**src/rtl/uart_rx_ctrl_pkg.sv**
```systemverilog
// Shared definitions for the MiniUart receive controller: register map,
// STATUS/CTRL bit layouts and drain FSM state codes.
package uart_rx_ctrl_pkg;

  localparam logic [1:0] ADDR_DATA   = 2'd0;
  localparam logic [1:0] ADDR_STATUS = 2'd1;
  localparam logic [1:0] ADDR_DIV    = 2'd2;
  localparam logic [1:0] ADDR_CTRL   = 2'd3;

  localparam int ST_RS     = 0;
  localparam int ST_NEMPTY = 1;
  localparam int ST_FULL   = 2;
  localparam int ST_OVR    = 3;
  localparam int ST_BUSY   = 4;

  localparam int CTRL_RX_EN  = 0;
  localparam int CTRL_IRQ_EN = 1;

  typedef enum logic [1:0] {
    S_IDLE    = 2'd0,
    S_CAPTURE = 2'd1,
    S_CLEAR   = 2'd2,
    S_WAIT_LO = 2'd3
  } rx_state_t;

  // Packed MSB-first so the field order mirrors the register bit order.
  typedef struct packed {
    logic irq_en;
    logic rx_en;
  } ctrl_t;

  typedef struct packed {
    logic busy;
    logic overrun;
    logic full;
    logic nempty;
    logic rs;
  } status_t;

endpackage

```
**src/rtl/uart_rx_ctrl_if.sv**
```systemverilog
// CPU-side register bus of the receive controller, with the level interrupt.
interface uart_rx_ctrl_if;
  logic        sel;
  logic        we;
  logic [1:0]  addr;
  logic [31:0] wdata;
  logic [31:0] rdata;
  logic        irq;

  modport master (output sel, we, addr, wdata, input rdata, irq);
  modport slave  (input sel, we, addr, wdata, output rdata, irq);
endinterface

```
**src/rtl/uart_rx_fifo.sv**
```systemverilog
// Small synchronous FIFO for received bytes; head is always visible, pop then push
// when both arrive on a full FIFO.
module uart_rx_fifo #(
  parameter int AW = 2,
  parameter int W  = 8
) (
  input  logic         clk,
  input  logic         rst,
  input  logic         push,
  input  logic         pop,
  input  logic [W-1:0] wdata,
  output logic [W-1:0] head,
  output logic         full,
  output logic         empty
);
  localparam int DEPTH = 1 << AW;

  logic [W-1:0] mem [DEPTH];
  logic [AW:0]  wr_ptr, rd_ptr;
  logic         push_ok, pop_ok;

  assign empty   = (wr_ptr == rd_ptr);
  assign full    = (wr_ptr[AW] != rd_ptr[AW]) && (wr_ptr[AW-1:0] == rd_ptr[AW-1:0]);
  assign pop_ok  = pop & ~empty;
  // A pop in the same cycle frees the slot the push lands in.
  assign push_ok = push & (~full | pop_ok);
  assign head    = mem[rd_ptr[AW-1:0]];

  always_ff @(posedge clk) begin
    if (push_ok) mem[wr_ptr[AW-1:0]] <= wdata;
  end

  always_ff @(posedge clk) begin
    if (rst) begin
      wr_ptr <= '0;
      rd_ptr <= '0;
    end else begin
      if (push_ok) wr_ptr <= wr_ptr + 1'b1;
      if (pop_ok)  rd_ptr <= rd_ptr + 1'b1;
    end
  end
endmodule

```
**src/rtl/uart_rx_ctrl.sv**
```systemverilog
// MiniUart receive controller: 8x-baud sample tick, rs/over_read drain FSM,
// byte FIFO and CPU register block with level interrupt.
module uart_rx_ctrl
  import uart_rx_ctrl_pkg::*;
#(
  parameter int               DIV_W   = 16,
  parameter logic [DIV_W-1:0] DIV_RST = 16'd27,
  parameter int               FIFO_AW = 2
) (
  input  logic           clk,
  input  logic           rst,
  output logic           en_rx,
  input  logic [7:0]     rx_data,
  input  logic           rx_rs,
  output logic           rx_over_read,
  uart_rx_ctrl_if.slave  bus
);

  logic [DIV_W-1:0] divisor, cnt;
  ctrl_t            ctrl;
  logic             rs_meta, rs_s;
  logic             overrun;
  rx_state_t        state, state_nxt;
  logic             capture;
  logic             push, pop, full, empty, ovr_set;
  logic [7:0]       head;
  logic             wr, rd, div_wr, ctrl_wr, stat_wr;
  status_t          status;
  logic             unused_wdata;

  assign wr      = bus.sel & bus.we;
  assign rd      = bus.sel & ~bus.we;
  assign div_wr  = wr && (bus.addr == ADDR_DIV);
  assign ctrl_wr = wr && (bus.addr == ADDR_CTRL);
  assign stat_wr = wr && (bus.addr == ADDR_STATUS);
  assign unused_wdata = ^bus.wdata;

  // ---------------- config registers ----------------
  always_ff @(posedge clk) begin
    if (rst) begin
      divisor <= DIV_RST;
      ctrl    <= '0;
    end else begin
      if (div_wr)  divisor <= bus.wdata[DIV_W-1:0];
      if (ctrl_wr) ctrl    <= ctrl_t'(bus.wdata[1:0]);
    end
  end

  // ---------------- sample tick ----------------
  always_ff @(posedge clk) begin
    if (rst)              cnt <= DIV_RST;
    else if (div_wr)      cnt <= bus.wdata[DIV_W-1:0];
    else if (!ctrl.rx_en) cnt <= divisor;
    else if (cnt == '0)   cnt <= divisor;
    else                  cnt <= cnt - 1'b1;
  end

  assign en_rx = ctrl.rx_en & (cnt == '0);

  // rx_rs comes from the receive unit's derived clock domain.
  always_ff @(posedge clk) begin
    if (rst) begin
      rs_meta <= 1'b0;
      rs_s    <= 1'b0;
    end else begin
      rs_meta <= rx_rs;
      rs_s    <= rs_meta;
    end
  end

  // ---------------- drain FSM ----------------
  always_ff @(posedge clk) begin
    if (rst) state <= S_IDLE;
    else     state <= state_nxt;
  end

  always_comb begin
    state_nxt    = state;
    capture      = 1'b0;
    rx_over_read = 1'b0;
    case (state)
      S_IDLE:    if (rs_s) state_nxt = S_CAPTURE;
      S_CAPTURE: begin
        capture   = 1'b1;
        state_nxt = S_CLEAR;
      end
      S_CLEAR: begin
        rx_over_read = 1'b1;
        state_nxt    = S_WAIT_LO;
      end
      // Wait for rs to fall so one byte is never captured twice.
      S_WAIT_LO: if (!rs_s) state_nxt = S_IDLE;
      default:   state_nxt = S_IDLE;
    endcase
  end

  // ---------------- FIFO ----------------
  assign pop     = rd && (bus.addr == ADDR_DATA) && !empty;
  assign push    = capture & (~full | pop);
  assign ovr_set = capture & full & ~pop;

  uart_rx_fifo #(.AW(FIFO_AW), .W(8)) u_fifo (
    .clk   (clk),
    .rst   (rst),
    .push  (push),
    .pop   (pop),
    .wdata (rx_data),
    .head  (head),
    .full  (full),
    .empty (empty)
  );

  // A same-cycle overrun event takes priority over the software clear.
  always_ff @(posedge clk) begin
    if (rst)                              overrun <= 1'b0;
    else if (ovr_set)                     overrun <= 1'b1;
    else if (stat_wr && bus.wdata[ST_OVR]) overrun <= 1'b0;
  end

  // ---------------- read mux / irq ----------------
  always_comb begin
    status.busy    = (state != S_IDLE);
    status.overrun = overrun;
    status.full    = full;
    status.nempty  = ~empty;
    status.rs      = rs_s;
  end

  always_comb begin
    bus.rdata = '0;
    case (bus.addr)
      ADDR_DATA:   bus.rdata = empty ? 32'd0 : {24'd0, head};
      ADDR_STATUS: bus.rdata = {27'd0, status};
      ADDR_DIV:    bus.rdata = 32'(divisor);
      ADDR_CTRL:   bus.rdata = {30'd0, ctrl};
      default:     bus.rdata = '0;
    endcase
  end

  assign bus.irq = ctrl.irq_en & (~empty | overrun);

endmodule

```
**src/flat_wrapper.sv**
```systemverilog
// flat-port wrapper written by rule: the top's interface ports become plain ports
module uart_rx_ctrl_flat import uart_rx_ctrl_pkg::*;
#(
  parameter int               DIV_W   = 16,
  parameter logic [DIV_W-1:0] DIV_RST = 16'd27,
  parameter int               FIFO_AW = 2
)
  (clk, rst, en_rx, rx_data, rx_rs, rx_over_read, bus_sel, bus_we, bus_addr, bus_wdata, bus_rdata, bus_irq);
  uart_rx_ctrl_if bus_i ();
  input  logic clk;
  input  logic rst;
  output logic en_rx;
  input  logic [7:0] rx_data;
  input  logic rx_rs;
  output logic rx_over_read;
  input wire logic [$bits(bus_i.sel)-1:0] bus_sel;
  input wire logic [$bits(bus_i.we)-1:0] bus_we;
  input wire logic [$bits(bus_i.addr)-1:0] bus_addr;
  input wire logic [$bits(bus_i.wdata)-1:0] bus_wdata;
  output wire logic [$bits(bus_i.rdata)-1:0] bus_rdata;
  output wire logic [$bits(bus_i.irq)-1:0] bus_irq;
  assign bus_i.sel = bus_sel;
  assign bus_i.we = bus_we;
  assign bus_i.addr = bus_addr;
  assign bus_i.wdata = bus_wdata;
  assign bus_rdata = bus_i.rdata;
  assign bus_irq = bus_i.irq;
  uart_rx_ctrl #(.DIV_W(DIV_W), .DIV_RST(DIV_RST), .FIFO_AW(FIFO_AW)) u_core (.clk(clk), .rst(rst), .en_rx(en_rx), .rx_data(rx_data), .rx_rs(rx_rs), .rx_over_read(rx_over_read), .bus(bus_i));
endmodule
```
**config.mk**
```make
export PLATFORM = ihp-sg13g2
export DESIGN_NAME = uart_rx_ctrl_flat
export DESIGN_NICKNAME = d
export VERILOG_FILES = /design/src/rtl/uart_rx_ctrl_pkg.sv /design/src/rtl/uart_rx_ctrl_if.sv /design/src/rtl/uart_rx_fifo.sv /design/src/rtl/uart_rx_ctrl.sv /design/src/flat_wrapper.sv
export SDC_FILE = /design/constraint.sdc
export NUM_CORES = 1
export LEC_CHECK = 0
export BUFFER_PORTS_ARGS = -buffer_cell sg13g2_buf_2
export CORE_MARGIN = 35
export CORE_UTILIZATION = 35
export DETAILED_ROUTE_END_ITERATION = 10
export PLACE_DENSITY = 0.67
export SLEW_MARGIN = 20
export SYNTH_ARGS = -nofsm -noshare
export SYNTH_HDL_FRONTEND = slang
export SYNTH_HIERARCHICAL = 1
export SYNTH_SLANG_ARGS = --single-unit
```
**constraint.sdc**
```tcl
create_clock -name clk -period 2.5 [get_ports clk]
set_clock_uncertainty 0.05 [all_clocks]
set_input_delay 0.375 -clock clk [delete_from_list [all_inputs] [get_ports clk]]
set_output_delay 0.375 -clock clk [all_outputs]
set_load 0.01 [all_outputs]
```
Yosys cells after proc, flatten, opt, wreduce, memory -nomap -nowiden --
Memory sizes are Yosys's and may differ from the RTL's. A register that Yosys moved wholly into a read port is not among the register bits. Cells that the tools add are included. W data, S select, Z words.
Storage, ports and cells: register bits after elaboration 45, RAM bits 32, input port bits 47, output and inout bits 35, memories kept 1
Memories:
- u_core.u_fifo.mem | words 4, bits a word 8, rd ports 1, clocked after Yosys merged registers in 1, wr ports 1, RTL line uart_rx_fifo.sv:18 | logic [W-1:0] mem [DEPTH];
Cells by class: $add $sub $neg 3, equality and inequality tests 11, mux-type cells 16, bitwise gates (word level) 16, reductions and logical operators 14
Operators with widths (number):
- $pmux W32 S4 | 1
- $mux W16 | 3
- $logic_not A16 Y1 | 1
- $sub A16 B1 Y16 const B | 1
- $and A1 B1 Y1 | 9
- $eq A2 B2 Y1 const B | 4
- $mux W2 | 4
- $mux W8 | 1
- $pmux W2 S4 | 1
- $logic_and A1 B1 Y1 | 7
- $add A3 B1 Y3 const B | 2
- $mux W1 | 6
- $eq A2 B1 Y1 const B | 2
- $logic_not A2 Y1 | 2
- $not A1 Y1 | 4
- $reduce_bool A2 Y1 | 2
- $eq A3 B3 Y1 | 1
- $or A1 B1 Y1 | 3
- $eq A2 B2 Y1 | 1
- $ne A2 B1 Y1 const B | 1
- $ne A2 B2 Y1 const B | 1
- $reduce_and A2 Y1 | 1
- $logic_not A1 Y1 | 1
- $ne A1 B1 Y1 | 1

Depth between registers and ports, before layout --
Gate-level depths: netlist (run 1).
word-level depth 9, mapped depth 11, gate-level depth less buffers 9

Cells and area by module --
Netlist (run 1), hierarchy kept.
Modules (own cells, without submodules):
- uart_rx_ctrl | instances 1, cells each 292, area an instance 4216.4 um^2, seq. area each 1910.6 um^2
- uart_rx_fifo | instances 1, cells each 124, area an instance 3324.0 um^2, seq. area each 1959.6 um^2

Worst setup path before layout (run 1) --
OpenSTA, ideal clock, no wires.
path type register to register, start register u_core.u_fifo.rd_ptr[0], end register u_core.u_fifo.wr_ptr[2], library setup time 0.122 ns, arrival 1.623 ns, required time 2.328 ns, slack 0.705 ns, cell stages (with the launch flop) 11, path buffers 2, period minus slack after synthesis 1.795 ns, cells stage by stage dfrbpq_1 > xnor2_1 > and3_1 > buf_1 > nor3_1 > nand3b_1 > a21oi_1 > nand2_1 > nor3_1 > buf_2 > mux2_1
Between the ends: longest elaborated chain between the ends 6, elaborated cells on any way between the ends 12, those cells by class eq/ne (2); bitwise (7); reduce/logical (3)
Ends and longest elaborated chain:
- from (decl) | RTL line uart_rx_fifo.sv:19 | logic [AW:0] wr_ptr, rd_ptr;
- from (signal assigned) | RTL line uart_rx_fifo.sv:39 | if (pop_ok) rd_ptr <= rd_ptr + 1'b1;
- $eq A3 B3 Y1 | RTL line uart_rx_fifo.sv:22 | assign empty = (wr_ptr == rd_ptr);
- via u_core.empty | RTL line uart_rx_ctrl.sv:25 | logic push, pop, full, empty, ovr_set;
- $logic_not A1 Y1 | RTL line uart_rx_ctrl.sv:98 | assign pop = rd && (bus.addr == ADDR_DATA) && !empty;
- $logic_and A1 B1 Y1 | RTL line uart_rx_ctrl.sv:98
- $or A1 B1 Y1 | RTL line uart_rx_ctrl.sv:99 | assign push = capture & (~full | pop);
- $and A1 B1 Y1 | RTL line uart_rx_ctrl.sv:99
- via u_core.push | RTL line uart_rx_ctrl.sv:25
- $and A1 B1 Y1 | RTL line uart_rx_fifo.sv:26 | assign push_ok = push & (~full | pop_ok);
- to (signal assigned) | RTL line uart_rx_fifo.sv:38 | if (push_ok) wr_ptr <= wr_ptr + 1'b1;
- to (decl) | RTL line uart_rx_fifo.sv:19
The timed path passes the listed nets, and every way through them passes these cells. A chain may end at the register's enable or synchronous reset.

Worst setup path in the final report (run 1) --
start register u_core.u_fifo.rd_ptr[0], end memory u_core.u_fifo.mem[0][3]
Between the ends: longest elaborated chain between the ends 8, elaborated cells on any way between the ends 14, those cells by class eq/ne (2); mux (2); bitwise (7); reduce/logical (3)
Ends and longest elaborated chain:
- $eq A3 B3 Y1 * | RTL line uart_rx_fifo.sv:22
- via u_core.empty | RTL line uart_rx_ctrl.sv:25
- $logic_not A1 Y1 * | RTL line uart_rx_ctrl.sv:98
- $logic_and A1 B1 Y1 * | RTL line uart_rx_ctrl.sv:98
- via u_core.pop | RTL line uart_rx_ctrl.sv:25
- $or A1 B1 Y1 or $and A1 B1 Y1 (tied branches) | RTL line uart_rx_ctrl.sv:99, uart_rx_fifo.sv:24
- $and A1 B1 Y1 or $or A1 B1 Y1 (tied branches) | RTL line uart_rx_ctrl.sv:99, uart_rx_fifo.sv:26
- $and A1 B1 Y1 * | RTL line uart_rx_fifo.sv:26
- $mux W1 * | RTL line uart_rx_fifo.sv:30 | if (push_ok) mem[wr_ptr[AW-1:0]] <= wdata;
- $mux W1 (implied by the code) * | RTL line uart_rx_fifo.sv:30
- to (decl) | RTL line uart_rx_fifo.sv:18
Mark *: on every way through the listed nets, which the timed path passes. The rest lies on a longest branch.

==> results of run 1 <==
## cells in the final DEF, fill, tap and decap left out, drive strengths merged, types with 5 or more instances in the layout
master / synthesis / final
nor2: 11 / 11
tiehi: 2 / 79
mux2: 37 / 37
buf: 40 / 91
or3: 5 / 5
dfrbpq: 79 / 79
a21oi: 36 / 36
nand2: 40 / 40
nor2b: 5 / 5
tielo: 1 / 16
inv: 18 / 19
o21ai: 33 / 33
a22oi: 7 / 7
nor3: 10 / 10
nand3: 18 / 18
nand4: 13 / 13
xnor2: 10 / 10
and2: 15 / 15
mux4: 8 / 8
## final timing paths
kind / start / endpoint / slack (ns) / cells after the start
max: u_core/u_fifo/rd_ptr[0] / u_core/u_fifo/mem[0][3] / 0.26 / 9
min: rx_rs / u_core/rs_meta / 0.18 / 2
max reg2reg: u_core/u_fifo/rd_ptr[0] / u_core/u_fifo/mem[0][3] / 0.26 / 9
min reg2reg: u_core/rs_meta / u_core/rs_s / 0.22 / 1
## worst reg2reg max path, stage delays in order (launching register included)
cell,delay [ns]
dfrbpq_1,0.22
xnor2_1,0.16
and3_1,0.16
nor3_1,0.14
nand3b_1,0.17
inv_1,0.09
inv_1,0.09
nand4_1,0.12
nand4_1,0.66
mux2_1,0.27
## layout make-up
class	count	area share
clock buffers	17	0.0810
clock inverters	1	0.000588
inverters	18	0.0106
multi-input cells	276	0.348
flip-flops and latches	79	0.418
tie cells	95	0.0745
repair buffers	74	0.0676
## per-stage QoR
stage                     total power (W)  instances   util  hold WS, ns  setup slack (ns)
after floorplan                   0.00204        508      -        0.196             0.705
after global placement            0.00211        542  0.404        0.202             0.371
after detailed placement          0.00212        542  0.404        0.212             0.277
after CTS                         0.00350        560  0.440        0.169             0.259
after global routing              0.00358        560  0.440        0.174            0.0386
final                             0.00347        560  0.440        0.184             0.260
## registers in the layout, indices dropped and copies added (netlist names), named ones only
signal	flops
u_core/rs_meta	1
u_core/u_fifo/rd_ptr	3
u_core/cnt	16
u_core/state	2
u_core/u_fifo/wr_ptr	3
u_core/ctrl	2
u_core/u_fifo/mem	32
u_core/overrun	1
u_core/divisor	16
u_core/rs_s	1
## kinds of logic (layout without fill, tap and decap cells)
| kind of cell | after synthesis | count (layout) | share of synthesized area |
|---|---|---|---|
| buffers and inverters | 58 | 110 | 0.0573 |
| XOR/XNOR | 13 | 13 | 0.0250 |
| multiplexers | 45 | 45 | 0.129 |
| flip-flops | 79 | 79 | 0.513 |
| AND/OR/NAND/NOR | 134 | 134 | 0.165 |
| AO/OA/AOI/OAI | 84 | 84 | 0.108 |
| other | 3 | 95 | 0.00289 |
## report_power, final
group	switching, W	internal [W]	total [W]
Sequential	0.0000378	0.00183	0.00187
Combinational	0.000112	0.000123	0.000236
Clock	0.000411	0.000957	0.00137
## per-layer routing
layer	vias to the layer above	GRT usage	part of all wire
Metal2	1488	0.112	0.53
Metal4	0	0	0.033
Metal1	1719	-	-
Metal5	-	0	0
Metal3	84	0.0727	0.44
==> impl_metrics.ini, run 1 <==
[status]
status = complete, but fails checks
violations = max-fanout violations

[critical_path]
path_max_fanout = 8
path_cells = xnor2_1, and3_1, nor3_1, nand3b_1, inv_1, inv_1, nand4_1, nand4_1, mux2_1
path_buf_inv = 2
start_kind = flop
cpPeakStageDelay_ns = 0.66
crit_slowest_cell = nand4_1
cp.required_ns = 2.62
critPathKind = flop to flop
cp.arrival_ns = 2.36
critPathTopFamily = simple AND/OR/NAND/NOR gates
endpoint_kind = flop

[timing]
fmax_ghz = 0.446
drv_fanout = 1
period_share = 0.896
slew_headroom = 0.692
tightestPinTransition_ns = 0.772
hold_viol_final = 0
setup_viol = 0
rsz0062_at_grt = false
period_minus_slack_ns = 2.24
setup_tns_ns = 0
report.final.slew_viol_count = 0

[cells_and_area]
nets = 608
area_delta_synth_final_pct = 22.7
multi_input_area_sq_um = 3220
design_area_sq_um = 9260
fillers = 1246
drive_gt1_frac = 0.123
seq_area_sq_um = 3870
antenna_cells = 0

[detailed_routing]
metal3_length_mm = 6.92
wl_metal2_mm = 8.29
routed_wl_mm = 15.7
wire_per_inst_microns = 28.1
num_vias = 3291
drt_iter0_drc = 192
drc = 0
antenna_left = 0
dr_wl_metal4_microns = 525
first_pass_iters = 4
viasPerCell = 5.88

[grt]
grt_pass1_vias = 3385
grt_max_degree = 17
track_usage = 0.0452
grt_antenna_before_repair = 0
grt_pass1_wl_mm = 24.1
overflow = 0

[clock_tree]
cts_made_buffers = 17
cts_setup_buffers = 0
clockRootBuffer = buf_8
clock_path_buffers = 2
clock_latency_ns = 0.29
cts_tree = built
cts_resized = 0
clkTransAtPathRegs_ns = 0.03
cts_hold_buf = 0
htree_levels = 4
cts_sinks = 79

[synth]
post-synth-top-count-cell = dfrbpq_1
ys_warn_count = 5
synth_commonest_cells = dfrbpq_1 (79), nand2_1 (40), mux2_1 (37)
ys_seq_area_frac = 0.513
synth_cells = 416
synth.area.top_cells = dfrbpq_1 (51%), mux2_1 (8.9%), a21oi_1 (4.3%)
synth_top_cell_by_area = dfrbpq_1
syn-cell-area_sq_um = 7540
ys_ff_latch = 79
synth_ff_type = dfrbpq_1
synth_cell_types = 33
syn_area_per_cell_sq_um = 18.1
synth_top_area_frac = 0.513

[floorplan]
start_util = 0.359
fp.dieH_microns = 217
fp.dieW_microns = 217
tap_cells = 0
coreArea_sq_um = 21000
row_count = 38
top_level_ports = 82
dieArea_sq_um = 47000

[power_and_ir_drop]
power.density_nw_per_um2 = 375
leakage_nw = 789
ir_drop_v = 0.00480

[run]
drv_cap = 0

[place]
place_area_sq_um = 8500
place_congestion = 0.536
port_buffers = 49
place_hpwl_mm = 12.6

[min_path]
hold_path_class = input pin to flop
(Power assumes the default switching activity.)
==> run 2: changes to the inputs <==
Settings changed: CORE_ASPECT_RATIO set to 1.5.
==> run 2 against run 1 <==
Against the previous run:
- utilization grew 0.52 points
- the flow still finishes with violations (max-fanout violations)
- critical path depth is the same
- non-clock buffer count is the same
- total power shrank 0.14%
- largest cell class unchanged
- critical endpoint is now u_core/u_fifo/mem[0][4]
- die area grew 0.90%
- cell area is the same
- register-to-register slack gained 0.03 ns
==> impl_metrics.ini, run 2 (same netlist as run 1, synthesis figures left out) <==
[detailed_routing]
drt_iter0_drc = 128
antenna_left = 0
num_vias = 3196
routed_wl_mm = 15.6
viasPerCell = 5.71
first_pass_iters = 4
wire_per_inst_microns = 27.8
drc = 0

[place]
place_area_sq_um = 8500
place_hpwl_mm = 12.6
place_congestion = 0.509
port_buffers = 49

[power_and_ir_drop]
ir_drop_v = 0.00366
leakage_nw = 766
power.density_nw_per_um2 = 375

[cells_and_area]
nets = 608
antenna_cells = 0
multi_input_area_sq_um = 3220
seq_area_sq_um = 3870
drive_gt1_frac = 0.123
final_cell_mix = dfrbpq_1 (79), tiehi (79), buf_2 (49)
fillers = 1257
design_area_sq_um = 9260
area_delta_synth_final_pct = 22.7
largest_reg_flops = 32

[critical_path]
ff2ff_path_depth = 9
endpoint_kind = flop
cp.arrival_ns = 2.33
path_max_fanout = 8
critPathKind = flop to flop
cp.required_ns = 2.62
r2r_slack_ns = 0.29
r2r_end = u_core/u_fifo/mem[0][4]
reg2reg_from = u_core/u_fifo/rd_ptr[0]
start_kind = flop

[clock_tree]
clockRootBuffer = buf_8
cts_setup_buffers = 0
cts_tree = built
clkTransAtPathRegs_ns = 0.03
cts_sinks = 79
htree_levels = 4
clock_latency_ns = 0.30
cts_made_buffers = 17
cts_hold_buf = 0
clock_path_buffers = 2
cts_resized = 0

[timing]
report.final.slew_viol_count = 0
slew_headroom = 0.697
period_minus_slack_ns = 2.21
setup_viol = 0
fmax_ghz = 0.452
setup_tns_ns = 0
period_share = 0.885
drv_fanout = 1
hold_viol_final = 0
tightestPinTransition_ns = 0.759
rsz0062_at_grt = false

[min_path]
whs_endpoint = u_core/rs_meta
hold_path_class = input pin to flop
min_from = rx_rs
hold_path_depth = 2

[floorplan]
start_util = 0.363
row_count = 46
fp.dieH_microns = 250
coreArea_sq_um = 20800
dieArea_sq_um = 47400
fp.dieW_microns = 190
tap_cells = 0
top_level_ports = 82

[grt]
overflow = 0
grt_max_degree = 17
track_usage = 0.0444
grt_pass1_vias = 3273
grt_antenna_before_repair = 0
grt_pass1_wl_mm = 23.4

[status]
status = complete, but fails checks
violations = max-fanout violations

[run]
drv_cap = 0
-- run 2: cell counts in the layout (fill, tap and decap cells not counted) --
No cell type changed its count.
-- run 2: per-layer routing --
| layer | track usage | up-vias | wire, microns |
|---|---|---|---|
| Metal1 | - | 1722 | - |
| Metal2 | 0.116 | 1412 | 8630 |
| Metal3 | 0.0666 | 62 | 6530 |
| Metal4 | 0 | 0 | 429 |
| Metal5 | 0 | - | 0 |
-- run 2: through the flow --
stage	worst slack, ns	hold slack [ns]	utilization	total power (W)	cells
after floorplan	0.705	0.196	-	0.00204	508
after global placement	0.378	0.206	0.409	0.00211	542
after detailed placement	0.314	0.205	0.409	0.00212	542
after CTS	0.308	0.171	0.445	0.00350	560
after global routing	0.0572	0.177	0.445	0.00358	560
final	0.288	0.190	0.445	0.00347	560
-- run 2: power breakdown --
group / internal (W) / total (W) / switching (W)
registers: 0.00183 / 0.00187 / 0.0000392
logic: 0.000123 / 0.000233 / 0.000110
clock network: 0.000958 / 0.00136 / 0.000407
total: 0.00291 / 0.00347 / 0.000556
-- run 2: area by class of cell --
| class | count | area share |
|---|---|---|
| clock buffers | 17 | 0.0810 |
| repair buffers | 74 | 0.0676 |
| multi-input cells | 276 | 0.348 |
| flip-flops and latches | 79 | 0.418 |
| clock inverters | 1 | 0.000588 |
| inverters | 18 | 0.0106 |
| tie cells | 95 | 0.0745 |
-- run 2: worst max path at each step --
stage | start | slack [ns] | end
6_report | u_core/u_fifo/rd_ptr[0] | 0.29 | u_core/u_fifo/mem[0][4]
5_1_grt | u_core/u_fifo/rd_ptr[0] | 0.06 | u_core/u_fifo/mem[0][4]
4_1_cts | u_core/u_fifo/rd_ptr[0] | 0.31 | u_core/u_fifo/mem[0][5]
3_5_place_dp | bus_addr[0] | 0.31 | u_core/u_fifo/mem[0][5]
3_3_place_gp | bus_addr[0] | 0.38 | u_core/u_fifo/mem[0][0]
2_1_floorplan | u_core/u_fifo/rd_ptr[0] | 0.70 | u_core/u_fifo/wr_ptr[2]
-- run 2: worst max-delay path, cell delays in order (launching register included) --
cell and delay, ns:
dfrbpq_1 0.21, xnor2_1 0.16, and3_1 0.13, nor3_1 0.13, nand3b_1 0.19, inv_1 0.10
inv_1 0.09, nand4_1 0.11, nand4_1 0.65, mux2_1 0.27
==> run 3: changes to the inputs <==
Settings changed: CORE_UTILIZATION 35 to 40, PLACE_DENSITY 0.67 to 0.73.
==> run 3 against run 2 <==
Against the previous run:
- the flow still finishes with violations (max-fanout violations)
- flip-flop and latch count stayed put
- non-clock buffer count is 1 higher
- fmax is 2.3% lower
- critical path type unchanged
- largest power group unchanged
- highest routed layer unchanged
==> impl_metrics.ini, run 3 (same netlist as run 1, synthesis figures left out) <==
[timing]
period_minus_slack_ns = 2.26
setup_viol = 0
hold_viol_final = 0
rsz0062_at_grt = false
period_share = 0.906
tightestPinTransition_ns = 0.426
drv_fanout = 1
setup_tns_ns = 0
fmax_ghz = 0.442
slew_headroom = 0.830
timing.hold.ws_ns = 0.186
report.final.slew_viol_count = 0

[clock_tree]
clkTransAtPathRegs_ns = 0.03
clock_latency_ns = 0.30
clock_path_buffers = 2
clockRootBuffer = buf_8
htree_levels = 4
cts_tree = built
cts_sinks = 79
cts_resized = 0
cts_hold_buf = 0
cts_made_buffers = 17

[cells_and_area]
antenna_cells = 0
drive_gt1_frac = 0.125
largest_reg_flops = 32
nets = 609
area_delta_synth_final_pct = 22.9
final_cell_mix = dfrbpq_1 (79), tiehi (79), buf_2 (49)

[power_and_ir_drop]
ir_drop_v = 0.00370
leakage_nw = 611
power.density_nw_per_um2 = 374

[grt]
track_usage = 0.0483
grt_pass1_wl_mm = 23.6
grt_max_degree = 17
overflow = 0
grt_antenna_before_repair = 0
grt_pass1_vias = 3270

[floorplan]
fp.dieW_microns = 182
start_util = 0.415
dieArea_sq_um = 43400
row_count = 43
top_level_ports = 82
coreArea_sq_um = 18200
tap_cells = 0
fp.dieH_microns = 238

[critical_path]
start_kind = flop
critPathKind = flop to flop
path_max_fanout = 8
cp.required_ns = 2.62
cp.arrival_ns = 2.39
endpoint_kind = flop

[status]
status = complete, but fails checks
violations = max-fanout violations

[place]
place_hpwl_mm = 12.4
place_congestion = 0.495
port_buffers = 49

[detailed_routing]
first_pass_iters = 4
wl_metal2_mm = 8.74
maxUsedRoutingLayer = Metal4
metal3_length_mm = 5.96
routed_wl_mm = 15.5
drt_iter0_drc = 145
dr_wl_metal4_microns = 822
drc = 0
wire_per_inst_microns = 27.7
antenna_left = 0
viasPerCell = 5.90
num_vias = 3311

[run]
drv_cap = 0

[min_path]
hold_path_class = input pin to flop
[run 3: cell types whose count changed in the layout (fill, tap and decap cells not counted), sizes merged]
cell	delta
buf	+1
[run 3: through the flow]
step | worst slack (ns) | utilization | area (sq um) | std cells | power, W
floorplan | 0.705 | - | 8210 | 508 | 0.00204
global route | 0.0497 | 0.510 | 9270 | 561 | 0.00358
CTS | 0.163 | 0.509 | 9260 | 560 | 0.00349
global placement | 0.343 | 0.468 | 8500 | 542 | 0.00210
detailed placement | 0.178 | 0.468 | 8500 | 542 | 0.00212
finish | 0.236 | 0.510 | 9270 | 561 | 0.00347
[run 3: final cells by class]
type                    instances  area [sq um]
clock inverters                 1          5.44
multi-input cells             276          3220
flip-flops and latches         79          3870
tie cells                      95           689
repair buffers                 75           640
clock buffers                  17           749
inverters                      18          98.0
fillers                      1013          8910
[run 3: path summary, 6_finish.rpt]
kind / from / to / slack, ns / depth (start not counted)
setup / recovery: u_core/u_fifo/wr_ptr[1] / u_core/u_fifo/mem[3][7] / 0.24 / 9
hold reg to reg: u_core/rs_meta / u_core/rs_s / 0.22 / 1
hold / removal: rx_rs / u_core/rs_meta / 0.19 / 2
setup reg to reg: u_core/u_fifo/wr_ptr[1] / u_core/u_fifo/mem[3][7] / 0.24 / 9
[run 3: repair_timing]
item                                    in CTS  in global routing
hold endpoints to repair                     0                  0
endpoints found under the setup margin       0                  8
setup buffers                                0                  1
[run 3: worst max-delay path: stages (launching register included)]
cell,delay (ns)
dfrbpq_1,0.23
xnor2_1,0.16
and3_1,0.20
nor3_1,0.16
nand3b_1,0.22
a21oi_1,0.26
nand2_1,0.14
nor3_1,0.18
buf_1,0.30
mux2_1,0.22
[run 3: metal layers]
| metal | vias to the layer above | track usage |
|---|---|---|
| Metal2 | 1487 | 0.124 |
| Metal3 | 104 | 0.0675 |
| Metal1 | 1720 | - |
| Metal5 | - | 0 |
| Metal4 | 0 | 0.00759 |
[run 3: where the power goes]
group	switching, W	internal [W]
Combinational	0.000111	0.000124
Sequential	0.0000415	0.00183
Clock	0.000399	0.000957
Total	0.000552	0.00291
